$ cat config.mk
export PLATFORM = asap7
export DESIGN_NAME = fetch_sequencer
export DESIGN_NICKNAME = d
export VERILOG_FILES = /design/src/rtl/fetch_sequencer.sv
export SDC_FILE = /design/constraint.sdc
export NUM_CORES = 1
export LEC_CHECK = 0
export ABC_AREA = 1
export BUFFER_PORTS_ARGS = -buffer_cell BUFx4_ASAP7_75t_R
export CELL_PAD_IN_SITES_DETAIL_PLACEMENT = 1
export CELL_PAD_IN_SITES_GLOBAL_PLACEMENT = 2
export CORE_MARGIN = 2
export CORE_UTILIZATION = 33
export CORNER = BC
export DETAILED_ROUTE_END_ITERATION = 6
export PLACE_DENSITY_LB_ADDON = 0.1
export SLEW_MARGIN = 20
export SYNTH_ARGS = -nofsm -noshare
export SYNTH_HDL_FRONTEND = slang
export SYNTH_SLANG_ARGS = --single-unit
$ cat constraint.sdc
# times in ps, capacitances in fF
create_clock -name clk -period 417 [get_ports clk]
set_clock_uncertainty 15 [all_clocks]
set_input_delay 41.7 -clock clk [delete_from_list [all_inputs] [get_ports clk]]
set_output_delay 41.7 -clock clk [all_outputs]
set_load 0.5 [all_outputs]
$ cat src/rtl/fetch_sequencer.sv
`default_nettype none
// ============================================================================
// Module   : fetch_sequencer
// Purpose  : Owns the architectural PC. Fetches one instruction at a time
//            over a req/gnt/rvalid memory handshake, holds it for
//            decode/execute until it retires, then commits the next PC
//            supplied by the PC-select mux. Misaligned targets and
//            fetch-response timeouts put the block into a sticky fault
//            state that only reset clears.
// Ports    :
//   clk          in   1   core clock, rising edge
//   rst_n        in   1   synchronous active-low reset
//   halt         in   1   stop fetching once the current instruction retires
//   imem_req     out  1   fetch request (REQ state only)
//   imem_addr    out  32  fetch address (= pc)
//   imem_gnt     in   1   request accepted this cycle
//   imem_rvalid  in   1   read data valid
//   imem_rdata   in   32  instruction word
//   instr_valid  out  1   instr/instr_pc hold a valid instruction
//   instr        out  32  captured instruction word
//   instr_pc     out  32  address of instr
//   instr_ready  in   1   execute retires instr this cycle
//   pc_next      in   32  next PC, sampled only at retire
//   pc           out  32  architectural PC
//   halted       out  1   in HALTED state
//   fault        out  1   sticky fault
//   fault_cause  out  2   00 none, 01 misaligned target, 10 fetch timeout
// Revision : 1.0 - initial release
// ============================================================================
module fetch_sequencer #(
  parameter logic [31:0] RESET_VECTOR   = 32'h0040_0000,
  parameter int          TIMEOUT_CYCLES = 15
) (
  input  logic        clk,
  input  logic        rst_n,
  input  logic        halt,
  output logic        imem_req,
  output logic [31:0] imem_addr,
  input  logic        imem_gnt,
  input  logic        imem_rvalid,
  input  logic [31:0] imem_rdata,
  output logic        instr_valid,
  output logic [31:0] instr,
  output logic [31:0] instr_pc,
  input  logic        instr_ready,
  input  logic [31:0] pc_next,
  output logic [31:0] pc,
  output logic        halted,
  output logic        fault,
  output logic [1:0]  fault_cause
);

  localparam int CW = $clog2(TIMEOUT_CYCLES + 1);

  // Counter value seen during the last permitted WAIT cycle, and the
  // saturation ceiling.
  localparam logic [CW-1:0] c_TO_LAST = CW'(TIMEOUT_CYCLES - 1);
  localparam logic [CW-1:0] c_TO_MAX  = CW'(TIMEOUT_CYCLES);

  localparam logic [2:0] c_IDLE   = 3'd0;
  localparam logic [2:0] c_REQ    = 3'd1;
  localparam logic [2:0] c_WAIT   = 3'd2;
  localparam logic [2:0] c_ISSUE  = 3'd3;
  localparam logic [2:0] c_HALTED = 3'd4;
  localparam logic [2:0] c_FAULT  = 3'd5;

  localparam logic [1:0] c_CAUSE_NONE     = 2'b00;
  localparam logic [1:0] c_CAUSE_MISALIGN = 2'b01;
  localparam logic [1:0] c_CAUSE_TIMEOUT  = 2'b10;

  logic [2:0]    r_state;
  logic [2:0]    w_state_nxt;
  logic [31:0]   r_pc;
  logic [31:0]   r_instr;
  logic [31:0]   r_instr_pc;
  logic [CW-1:0] r_cnt;
  logic [1:0]    r_cause;

  logic          w_capture;
  logic          w_retire;
  logic          w_clr_cnt;
  logic          w_inc_cnt;
  logic          w_set_cause;
  logic [1:0]    w_cause_nxt;

  // --------------------------------------------------------------------------
  // State register
  // --------------------------------------------------------------------------
  always_ff @(posedge clk) begin
    if (!rst_n) begin
      r_state <= c_IDLE;
    end else begin
      r_state <= w_state_nxt;
    end
  end

  // --------------------------------------------------------------------------
  // Next-state logic and datapath enables
  // --------------------------------------------------------------------------
  always_comb begin
    w_state_nxt = r_state;
    w_capture   = 1'b0;
    w_retire    = 1'b0;
    w_clr_cnt   = 1'b0;
    w_inc_cnt   = 1'b0;
    w_set_cause = 1'b0;
    w_cause_nxt = c_CAUSE_NONE;

    case (r_state)
      c_IDLE: begin
        w_state_nxt = halt ? c_HALTED : c_REQ;
      end

      // halt is deliberately not looked at here: a request on the bus
      // must be allowed to complete.
      c_REQ: begin
        if (imem_gnt && imem_rvalid) begin
          w_capture   = 1'b1;
          w_state_nxt = c_ISSUE;
        end else if (imem_gnt) begin
          w_clr_cnt   = 1'b1;
          w_state_nxt = c_WAIT;
        end
      end

      // A response in the final permitted cycle still wins over the timeout.
      c_WAIT: begin
        if (imem_rvalid) begin
          w_capture   = 1'b1;
          w_state_nxt = c_ISSUE;
        end else begin
          w_inc_cnt = 1'b1;
          if (r_cnt >= c_TO_LAST) begin
            w_set_cause = 1'b1;
            w_cause_nxt = c_CAUSE_TIMEOUT;
            w_state_nxt = c_FAULT;
          end
        end
      end

      // The PC is committed even on a misaligned target so the offending
      // address is visible for debug.
      c_ISSUE: begin
        if (instr_ready) begin
          w_retire = 1'b1;
          if (pc_next[1:0] != 2'b00) begin
            w_set_cause = 1'b1;
            w_cause_nxt = c_CAUSE_MISALIGN;
            w_state_nxt = c_FAULT;
          end else if (halt) begin
            w_state_nxt = c_HALTED;
          end else begin
            w_state_nxt = c_REQ;
          end
        end
      end

      c_HALTED: begin
        if (!halt) begin
          w_state_nxt = c_REQ;
        end
      end

      c_FAULT: begin
        w_state_nxt = c_FAULT;
      end

      default: begin
        w_state_nxt = c_IDLE;
      end
    endcase
  end

  // --------------------------------------------------------------------------
  // Output decode (state only, no input-to-output paths)
  // --------------------------------------------------------------------------
  always_comb begin
    imem_req    = 1'b0;
    instr_valid = 1'b0;
    halted      = 1'b0;
    fault       = 1'b0;
    case (r_state)
      c_REQ:    imem_req    = 1'b1;
      c_ISSUE:  instr_valid = 1'b1;
      c_HALTED: halted      = 1'b1;
      c_FAULT:  fault       = 1'b1;
      default:  ;
    endcase
  end

  // --------------------------------------------------------------------------
  // Datapath registers
  // --------------------------------------------------------------------------
  always_ff @(posedge clk) begin
    if (!rst_n) begin
      r_pc       <= RESET_VECTOR;
      r_instr    <= 32'h0;
      r_instr_pc <= 32'h0;
      r_cnt      <= '0;
      r_cause    <= c_CAUSE_NONE;
    end else begin
      if (w_capture) begin
        r_instr    <= imem_rdata;
        r_instr_pc <= r_pc;
      end
      if (w_retire) begin
        r_pc <= pc_next;
      end
      // Saturating timeout counter.
      if (w_clr_cnt) begin
        r_cnt <= '0;
      end else if (w_inc_cnt && (r_cnt != c_TO_MAX)) begin
        r_cnt <= r_cnt + 1'b1;
      end
      if (w_set_cause) begin
        r_cause <= w_cause_nxt;
      end
    end
  end

  assign imem_addr   = r_pc;
  assign pc          = r_pc;
  assign instr       = r_instr;
  assign instr_pc    = r_instr_pc;
  assign fault_cause = r_cause;

endmodule
`default_nettype wire

==> results.md, run 1 <==
- Die Wd: 18.6 µm
- Number of synthesized register bits: 105
- # rows: 53
- H-tree depth: 3
- Clock-pin slew on the worst setup and hold paths: 24 ps
- Maximum VDD drop: 3.02 mV
- LEAKAGE: 63.7 nW
- Synthesized instance count: 563
- Final Cycle Share: 0.710
- Final min period: 296 ps
- Hold_buf cts: 31
- Post-Layout Cell Count: 876
- Via-per-instance ratio: 5.99
- Share of post-route cells with drive strength above 1: 0.535
- Vias in the first global route: 5256
- Initial DRC Count: 48
- Clock Sinks: 105
- Area delta synth->final: 34.3%
- Global-route usage over all layers: 0.0659
- Net Sw Frac: 0.294
- Setup TNS: 0 ps
- Endpoints failing setup: 0
- Yosys Warn Count: 1
- Post-Syn Area: 70.1 µm²
- Clock share of power: 0.214
- Number of setup buffers added after CTS: 0
- DR vias: 5249
- Psw: 0.398 mW
- Final Wtd Congestion: 0.537
- Status: completed
- Routed Antenna Nets: 0
- N_diodes: 0
- Sequential area share after synthesis: 0.436
- Crit path capture type: register
- Final setup margin: 121 ps
- Number of library cell types mapped by synthesis: 26
- Die Ht: 18.6 µm
- Reg power frac: 0.411
- Pwr per Cell Area: 14400 nW/µm²
- Final hold violations: 0
- Worst-case headroom to the max-slew limit: 0.580
- Arr. time, crit path: 323 ps
- Top cell type by total area after synthesis: DFFHQNx1
- Pint: 0.957 mW
- Top cells by area, synth: DFFHQNx1, OA21x2, AOI21x1
- Crit path required time: 444 ps
- Avg WL per Cell: 2.19 µm
- CTS Buffer Depth: 2
- Wirelength, routed: 1920 µm
- Core area: 208 µm²
- Largest net degree at the start of global routing: 39
- HPWL Detailed: 1490 µm
- I/O Buffers: 203
- Final nets: 835
- Share of the synthesized area in the top cell type: 0.436
- DRC viols: 0
- Post-Syn Nets: 633
- Max-cap violations: 0
- Crit path max fanout: 34
- Commonest non-fill, non-tap cell in the layout: BUFx4
- DIE AREA: 345 µm²
- Most frequent cells in the layout: BUFx4, INVx1, OA21x2
- CTS Root Cell: BUFx4
- Dpl cells: 815
- Starting Density: 0.337
- PostCTS Resize Cnt: 0
- CTS Buf Count: 9
- Clock latency on the worst-skew pair: 51 ps
- Hold WC Path Type: input pin to register
- Max-slew violations: 0
- TritonCTS clock tree: built
- F_max: 3380 MHz
- Least-Margin Pin Slew: 134 ps
- IO Pins: 204
- Comb pwr share: 0.375
- CP Class: register to register
- First-pass GRT wire length: 2890 µm
- Critical path launch point type: register
- Avg Synthesized Cell Area: 0.125 µm²
- Dpl ws: 131 ps
- RSZ-0062 raised after global routing: false
- Total gr overflow: 0
- Drt first pass iters: 3
power by group through the flow:
stage	Combinational (mW)	Sequential (mW)	Clock (mW)
2_1_floorplan	0.344	0.572	0
6_report	0.508	0.557	0.290
5_1_grt	0.537	0.561	0.306
3_5_place_dp	0.505	0.575	0
4_1_cts	0.514	0.558	0.295
3_3_place_gp	0.500	0.574	0
state kept, by name, summed over array words and instances (netlist names):
signal	flops
instr_pc	32
fault_cause	2
instr	32
imem_addr	32
r_cnt	4
r_state	3
logic make-up (layout without fill, tap and decap cells):
group | Yosys count | after routing | synth area share
buf+inv | 209 | 416 | 0.180
simple gates | 36 | 36 | 0.0561
flops | 105 | 105 | 0.436
compound gates | 213 | 213 | 0.327
synthesized netlist by cell type (all sizes together):
master  number
AND2         2
AND3         6
AO21         6
AO22         1
AO221        1
AOI21       71
AOI211       2
AOI22        1
BUF         63
DFFHQN     105
INV        146
NAND2       12
NAND3        2
NOR2         9
NOR3         3
OA21       130
OAI21        1
OR3          2
worst paths after layout:
kind              cells past startpoint  slack [ps]              to            from
setup / recovery                      8         121  fault_cause[0]      r_state[2]
hold / removal                        4           2       instr[12]  imem_rdata[12]
setup reg to reg                      8         121  fault_cause[0]      r_state[2]
hold reg to reg                       1          26        r_cnt[3]        r_cnt[3]
through the flow:
stage,hold WS (ps),instance area [µm²],utilization,power (mW)
floorplan,23.5,70.1,-,0.915
global placement,24.6,88.4,0.425,1.07
detailed placement,25.2,88.4,0.425,1.08
CTS,0.194,93.2,0.448,1.37
global route,0.0129,94.2,0.453,1.40
finish,2.29,94.2,0.453,1.36
metal layers:
layer | up-vias | GRT usage | part of all wire | wire (µm)
M7 | - | 0 | 0 | 0
M6 | 0 | 0 | 0 | 0
M5 | 0 | 0.0301 | 0.067 | 128
M4 | 134 | 0.0358 | 0.10 | 196
M3 | 276 | 0.126 | 0.45 | 861
M2 | 2721 | 0.132 | 0.38 | 733
M1 | 2118 | - | - | -
final cells by class:
class / instances / area (µm²)
fill: 1419 / 114
sequential: 105 / 30.6
multi-input combinational: 249 / 26.9
timing repair buffer: 254 / 24.6
inverter: 146 / 6.44
tap: 106 / 3.09
clock buffer: 13 / 2.26
clock inverter: 3 / 0.262
worst max-delay path: stages, from the launching register on:
cell,delay (ps)
DFFHQNx1,62
INVx1,20
NOR2x1,16
AND3x1,20
BUFx3,26
INVx2,58
NOR2x1,15
AO21x1,14
AND2x2,14
No activity file was read; power rests on OpenSTA's default activity.
==> inputs of run 2 (changes only) <==
--- a/config.mk
+++ b/config.mk
@@ -10,7 +10,7 @@
 export CELL_PAD_IN_SITES_DETAIL_PLACEMENT = 1
 export CELL_PAD_IN_SITES_GLOBAL_PLACEMENT = 2
 export CORE_MARGIN = 2
-export CORE_UTILIZATION = 33
+export CORE_UTILIZATION = 28
 export CORNER = BC
 export DETAILED_ROUTE_END_ITERATION = 6
 export PLACE_DENSITY_LB_ADDON = 0.1
==> constraint.sdc (replaced) <==
# times in ps, capacitances in fF
create_clock -name clk -period 260 [get_ports clk]
set_clock_uncertainty 15 [all_clocks]
set_input_delay 26 -clock clk [delete_from_list [all_inputs] [get_ports clk]]
set_output_delay 26 -clock clk [all_outputs]
set_load 0.5 [all_outputs]
==> run 2 against run 1 <==
Clock power is 28% higher. Wire length increased by 6.4%. Power increased by 57%. Critical path depth fell by 4. Sequential power increased by 61%. Count of clock-buffer cells in the layout up 1. Design area increased by 8.6%. Sequential share of layout area decreased by 2.6 points. Final cell count rose by 14%. Critical path type is now register to primary output. Critical endpoint is now instr_valid. Largest power group unchanged.
==> results.md, run 2 (synthesized netlist as in run 1, its figures left out) <==
- Status: completed
- Endpoints failing setup: 0
- Crit path required time: 219 ps
- Core area: 247 µm²
- LEAKAGE: 68.7 nW
- H-tree depth: 3
- CP max stage delay: 61 ps
- Die Ht: 19.8 µm
- M3 routed WL: 919 µm
- Total gr overflow: 0
- Crit path capture type: primary output
- Final hold violations: 0
- Largest net degree at the start of global routing: 34
- Crit path max fanout: 6
- Vias in the first global route: 5653
- Share of post-route cells with drive strength above 1: 0.594
- Final Cycle Share: 0.916
- Most frequent cells in the layout: BUFx4, BUFx2, INVx1
- Max-cap violations: 0
- Hold WC Path Type: input pin to register
- Critical path launch point type: register
- Clock Sinks: 105
- Worst-path cell chain: INVx1 -> BUFx3 -> AND3x1 -> BUFx4
- Area delta synth->final: 45.9%
- # rows: 58
- CTS Buf Count: 9
- RSZ-0062 raised after global routing: false
- CP Class: register to primary output
- Initial DRC Count: 62
- Clock-pin slew on the worst setup and hold paths: 23 ps
- Routed Antenna Nets: 0
- Dpl cells: 834
- Setup TNS: 0 ps
- R2R setup slack: 28 ps
- Least-Margin Pin Slew: 78.3 ps
- Final Power: 2.13 mW
- DRC viols: 0
- Drt first pass iters: 3
- Via-per-instance ratio: 5.67
- Layout fillers: 1625
- F_max: 4200 MHz
- Post-Layout Cell Count: 998
- PostCTS Resize Cnt: 0
- Global-route usage over all layers: 0.0623
- DR vias: 5655
- I/O Buffers: 203
- Number of setup buffers added after CTS: 0
- HPWL Detailed: 1560 µm
- IO Pins: 204
- Avg WL per Cell: 2.05 µm
- Die Wd: 19.8 µm
- Max-slew violations: 0
- Wirelength, routed: 2040 µm
- TritonCTS clock tree: built
- Maximum VDD drop: 4.36 mV
- Crit path max-delay family: flip-flops
- Final nets: 947
- Final min period: 238 ps
- First-pass GRT wire length: 3110 µm
- CTS Buffer Depth: 2
- WP buf/inv: 3
- Arr. time, crit path: 197 ps
- M4 routed WL: 224 µm
- Slowest stage cell on the critical path: DFFHQNx1
- Hold_buf cts: 136
- Pwr per Cell Area: 20800 nW/µm²
- CTS Root Cell: BUFx4
- Starting Density: 0.284
- N_diodes: 0
- Final Wtd Congestion: 0.539
- M2 Wirelength: 772 µm
- DIE AREA: 393 µm²
- Final core occ: 0.414
- Commonest non-fill, non-tap cell in the layout: BUFx4
- Worst-case headroom to the max-slew limit: 0.755
- Clock latency on the worst-skew pair: 50 ps
## run 2: cell type report
cell class                      count  area (µm²)  area share
Timing Repair Buffer              366        33.1       0.324
Sequential cell                   105        30.6       0.299
Multi-Input combinational cell    249        26.9       0.263
Inverter                          146        6.44      0.0630
Tap cell                          116        3.38      0.0331
Clock buffer                       14        1.65      0.0161
Clock inverter                      2       0.219     0.00214
## run 2: final timing paths
check	end	start	cells after the start
setup / recovery	instr_valid	r_state[0]	4
hold / removal	imem_addr[25]	pc_next[25]	4
setup reg to reg	instr_pc[21]	r_state[1]	8
hold reg to reg	r_cnt[3]	r_cnt[3]	1
## run 2: power breakdown
group	switching (mW)	leakage [nW]	internal, mW
Clock	0.211	1.49	0.161
Sequential	0.0585	17.2	0.836
Combinational	0.373	50.0	0.490
Total	0.643	68.7	1.49
## run 2: metrics by stage
step                worst slack, ps  cell area (µm²)  hold WS [ps]
floorplan                      54.7             70.1          16.6
global placement               33.0             89.7          24.6
detailed placement             29.9             89.7          25.7
CTS                            19.3              101       0.00364
global route                   13.8              102        -0.113
finish                         21.9              102          3.61
## run 2: metal layers
metal | track usage | part of all wire
M3 | 0.120 | 0.45
M4 | 0.0376 | 0.11
M7 | 0 | 0
M5 | 0.0222 | 0.061
M6 | 0 | 0
M2 | 0.126 | 0.38
## run 2: worst register-to-register path, stage by stage, from the launching register on
cell and delay (ps):
DFFHQNx1 57, INVx2 17, NAND3x2 17, INVx2 13, NAND2x2 12, NAND2x2 21
BUFx6f 30, AOI21x1 24, OA21x2 18
==> inputs of run 3 (changes only) <==
--- a/config.mk
+++ b/config.mk
@@ -7,6 +7,7 @@
 export LEC_CHECK = 0
 export ABC_AREA = 1
 export BUFFER_PORTS_ARGS = -buffer_cell BUFx4_ASAP7_75t_R
+export CAP_MARGIN = 30
 export CELL_PAD_IN_SITES_DETAIL_PLACEMENT = 1
 export CELL_PAD_IN_SITES_GLOBAL_PLACEMENT = 2
 export CORE_MARGIN = 2
==> constraint.sdc (replaced) <==
# times in ps, capacitances in fF
create_clock -name clk -period 210 [get_ports clk]
set_clock_uncertainty 15 [all_clocks]
set_input_delay 21 -clock clk [delete_from_list [all_inputs] [get_ports clk]]
set_output_delay 21 -clock clk [all_outputs]
set_load 0.5 [all_outputs]
==> run 3 against run 2 <==
The flow now finishes with violations (negative setup slack). Count of clock-buffer cells in the layout unchanged. Clock power is 45% higher. Register-to-register slack lost 30 ps. Largest power group is now combinational cells. Highest routed layer unchanged. Via count is 5.3% higher. Utilization is 2.1 points higher. Power increased by 35%. Final cell count increased by 4.3%. Global-route usage increased by 0.33 points. Critical path depth increased by 5. Wire length increased by 7.9%. Critical path type is now register to register.
==> results.md, run 3 (synthesized netlist as in run 1, its figures left out) <==
- TritonCTS clock tree: built
- Max-slew violations: 0
- LEAKAGE: 74.5 nW
- Reg power frac: 0.382
- Initial DRC Count: 41
- Hold WC Path Type: input pin to register
- IO Pins: 204
- Net Sw Frac: 0.293
- Avg WL per Cell: 2.12 µm
- Global-route usage over all layers: 0.0656
- Die Ht: 19.8 µm
- Starting Density: 0.284
- Share of post-route cells with drive strength above 1: 0.617
- Pwr per Cell Area: 26800 nW/µm²
- Final Wtd Congestion: 0.527
- Final Cycle Share: 1.01
- Worst r2r src: r_state[2]
- Via-per-instance ratio: 5.72
- Wirelength, routed: 2200 µm
- Comb pwr share: 0.431
- Final hold violations: 0
- H-tree depth: 3
- Most frequent cells in the layout: BUFx4, BUFx2, INVx1
- Status: complete, but fails checks
- Final Power: 2.88 mW
- HPWL Detailed: 1590 µm
- Max-cap violations: 0
- Arr. time, crit path: 241 ps
- Final nets: 990
- DP Area: 90.3 µm²
- Setup TNS: -8.05 ps
- CTS Buffer Depth: 2
- M3 routed WL: 1010 µm
- CTS Root Cell: BUFx4
- Failing checks: negative setup slack
- Post-Layout Cell Count: 1041
- Drt first pass iters: 3
- Critical path launch point type: register
- M2 Wirelength: 839 µm
- Routed Antenna Nets: 0
- Slowest stage cell on the critical path: DFFHQNx1
- Least-Margin Pin Slew: 76.6 ps
- CP max stage delay: 44 ps
- Hold path endpoint: r_state[2]
- Final setup margin: -1.64 ps
- Pint: 2.04 mW
- Worst-path cell chain: BUFx6f -> BUFx6f -> NAND3x2 -> INVx2 -> NAND2x2 -> NAND2x2 -> BUFx6f -> AOI21x1 -> OA21x2
- Commonest non-fill, non-tap cell in the layout: BUFx4
- Final core occ: 0.435
- Core area: 247 µm²
- First-pass GRT wire length: 3270 µm
- DIE AREA: 393 µm²
- I/O Buffers: 203
- Worst-case headroom to the max-slew limit: 0.761
- Vias in the first global route: 6139
- N_diodes: 0
- Maximum VDD drop: 6.28 mV
- Die Wd: 19.8 µm
- Crit path max fanout: 22
- Clock-pin slew on the worst setup and hold paths: 23 ps
- DR vias: 5957
- Dpl cells: 840
- Clock latency on the worst-skew pair: 50 ps
- Endpoints failing setup: 8
- Clock Sinks: 105
- RSZ-0062 raised after global routing: true
- CP Class: register to register
- Min-delay src: halt
- Total gr overflow: 0
- # rows: 58
- R2R setup slack: -2 ps
- CTS Buf Count: 9
- Final std cell area, no fill: 107 µm²
- Clock share of power: 0.188
- Crit path required time: 239 ps
- F_max: 4720 MHz
- M4 routed WL: 222 µm
- DRC viols: 0
- Final min period: 212 ps
- RR Endpoint: instr_pc[29]
- Area delta synth->final: 53.2%
- Psw: 0.845 mW
- Worst-case reg-to-reg path depth: 9
- Hold Path Stages: 5
- Largest net degree at the start of global routing: 33
- Crit path capture type: register
- CP most frequent cell: BUFx6f
==> run 3: cell count changes in the layout (fill, tap and decap cells not counted), sizes merged <==
cell / previous run / this run
NAND2: 12 / 13
BUF: 380 / 422
==> run 3: power by group through the flow <==
| stage | Sequential, mW | Combinational (mW) | Clock, mW |
|---|---|---|---|
| 2_1_floorplan | 1.14 | 0.682 | 0 |
| 3_3_place_gp | 1.14 | 1.04 | 0 |
| 3_5_place_dp | 1.14 | 1.05 | 0 |
| 4_1_cts | 1.10 | 1.17 | 0.557 |
| 5_1_grt | 1.11 | 1.31 | 0.573 |
| 6_report | 1.10 | 1.24 | 0.541 |
==> run 3: metal layers <==
| metal | part of all wire | global-route usage | vias up |
|---|---|---|---|
| M1 | - | - | 2429 |
| M2 | 0.38 | 0.128 | 3109 |
| M3 | 0.46 | 0.131 | 287 |
| M4 | 0.10 | 0.0387 | 132 |
| M5 | 0.062 | 0.0232 | 0 |
| M6 | 0 | 0 | 0 |
| M7 | 0 | 0 | - |
==> run 3: cell type report <==
class	instances	area, µm²
fill	1654	139
timing repair buffer	408	37.6
sequential	105	30.6
multi-input combinational	250	27.1
inverter	146	6.46
tap	116	3.38
clock buffer	14	2.17
clock inverter	2	0.146
==> run 3: what timing repair did <==
action | CTS | global route
cloned | 0 | 7
setup endpoints to repair | 39 | 81
resized for setup | 8 | 24
hold buffers | 168 | 0
endpoints found under the hold margin | 70 | 0
setup buffers | 5 | 6
pin swaps | 1 | 43
==> run 3: worst max-delay path: cells and delay by family (launching register included) <==
family	cells	cell delay [ps]
buffers and inverters	4	65
AND/OR/NAND/NOR	3	42
flip-flops	1	44
AO/OA/AOI/OAI	2	29
==> run 3: worst max path at each step <==
stage,endpoint,from,cells past startpoint,slack (ps)
final,instr_pc[29],r_state[2],9,-2
after global routing,instr_valid,r_state[0],4,-10
after CTS,instr_valid,r_state[0],4,-3
after detailed placement,instr_pc[3],r_state[1],8,-9
after global placement,instr_pc[3],r_state[1],8,-5
after floorplan,instr[10],r_state[1],9,5
==> run 3: through the flow <==
step	setup slack, ps	hold slack (ps)
final	-1.64	4.51
after global routing	-9.53	0.532
after CTS	-3.02	0.214
after detailed placement	-8.84	26.4
after global placement	-5.29	24.7
after floorplan	4.67	11.6
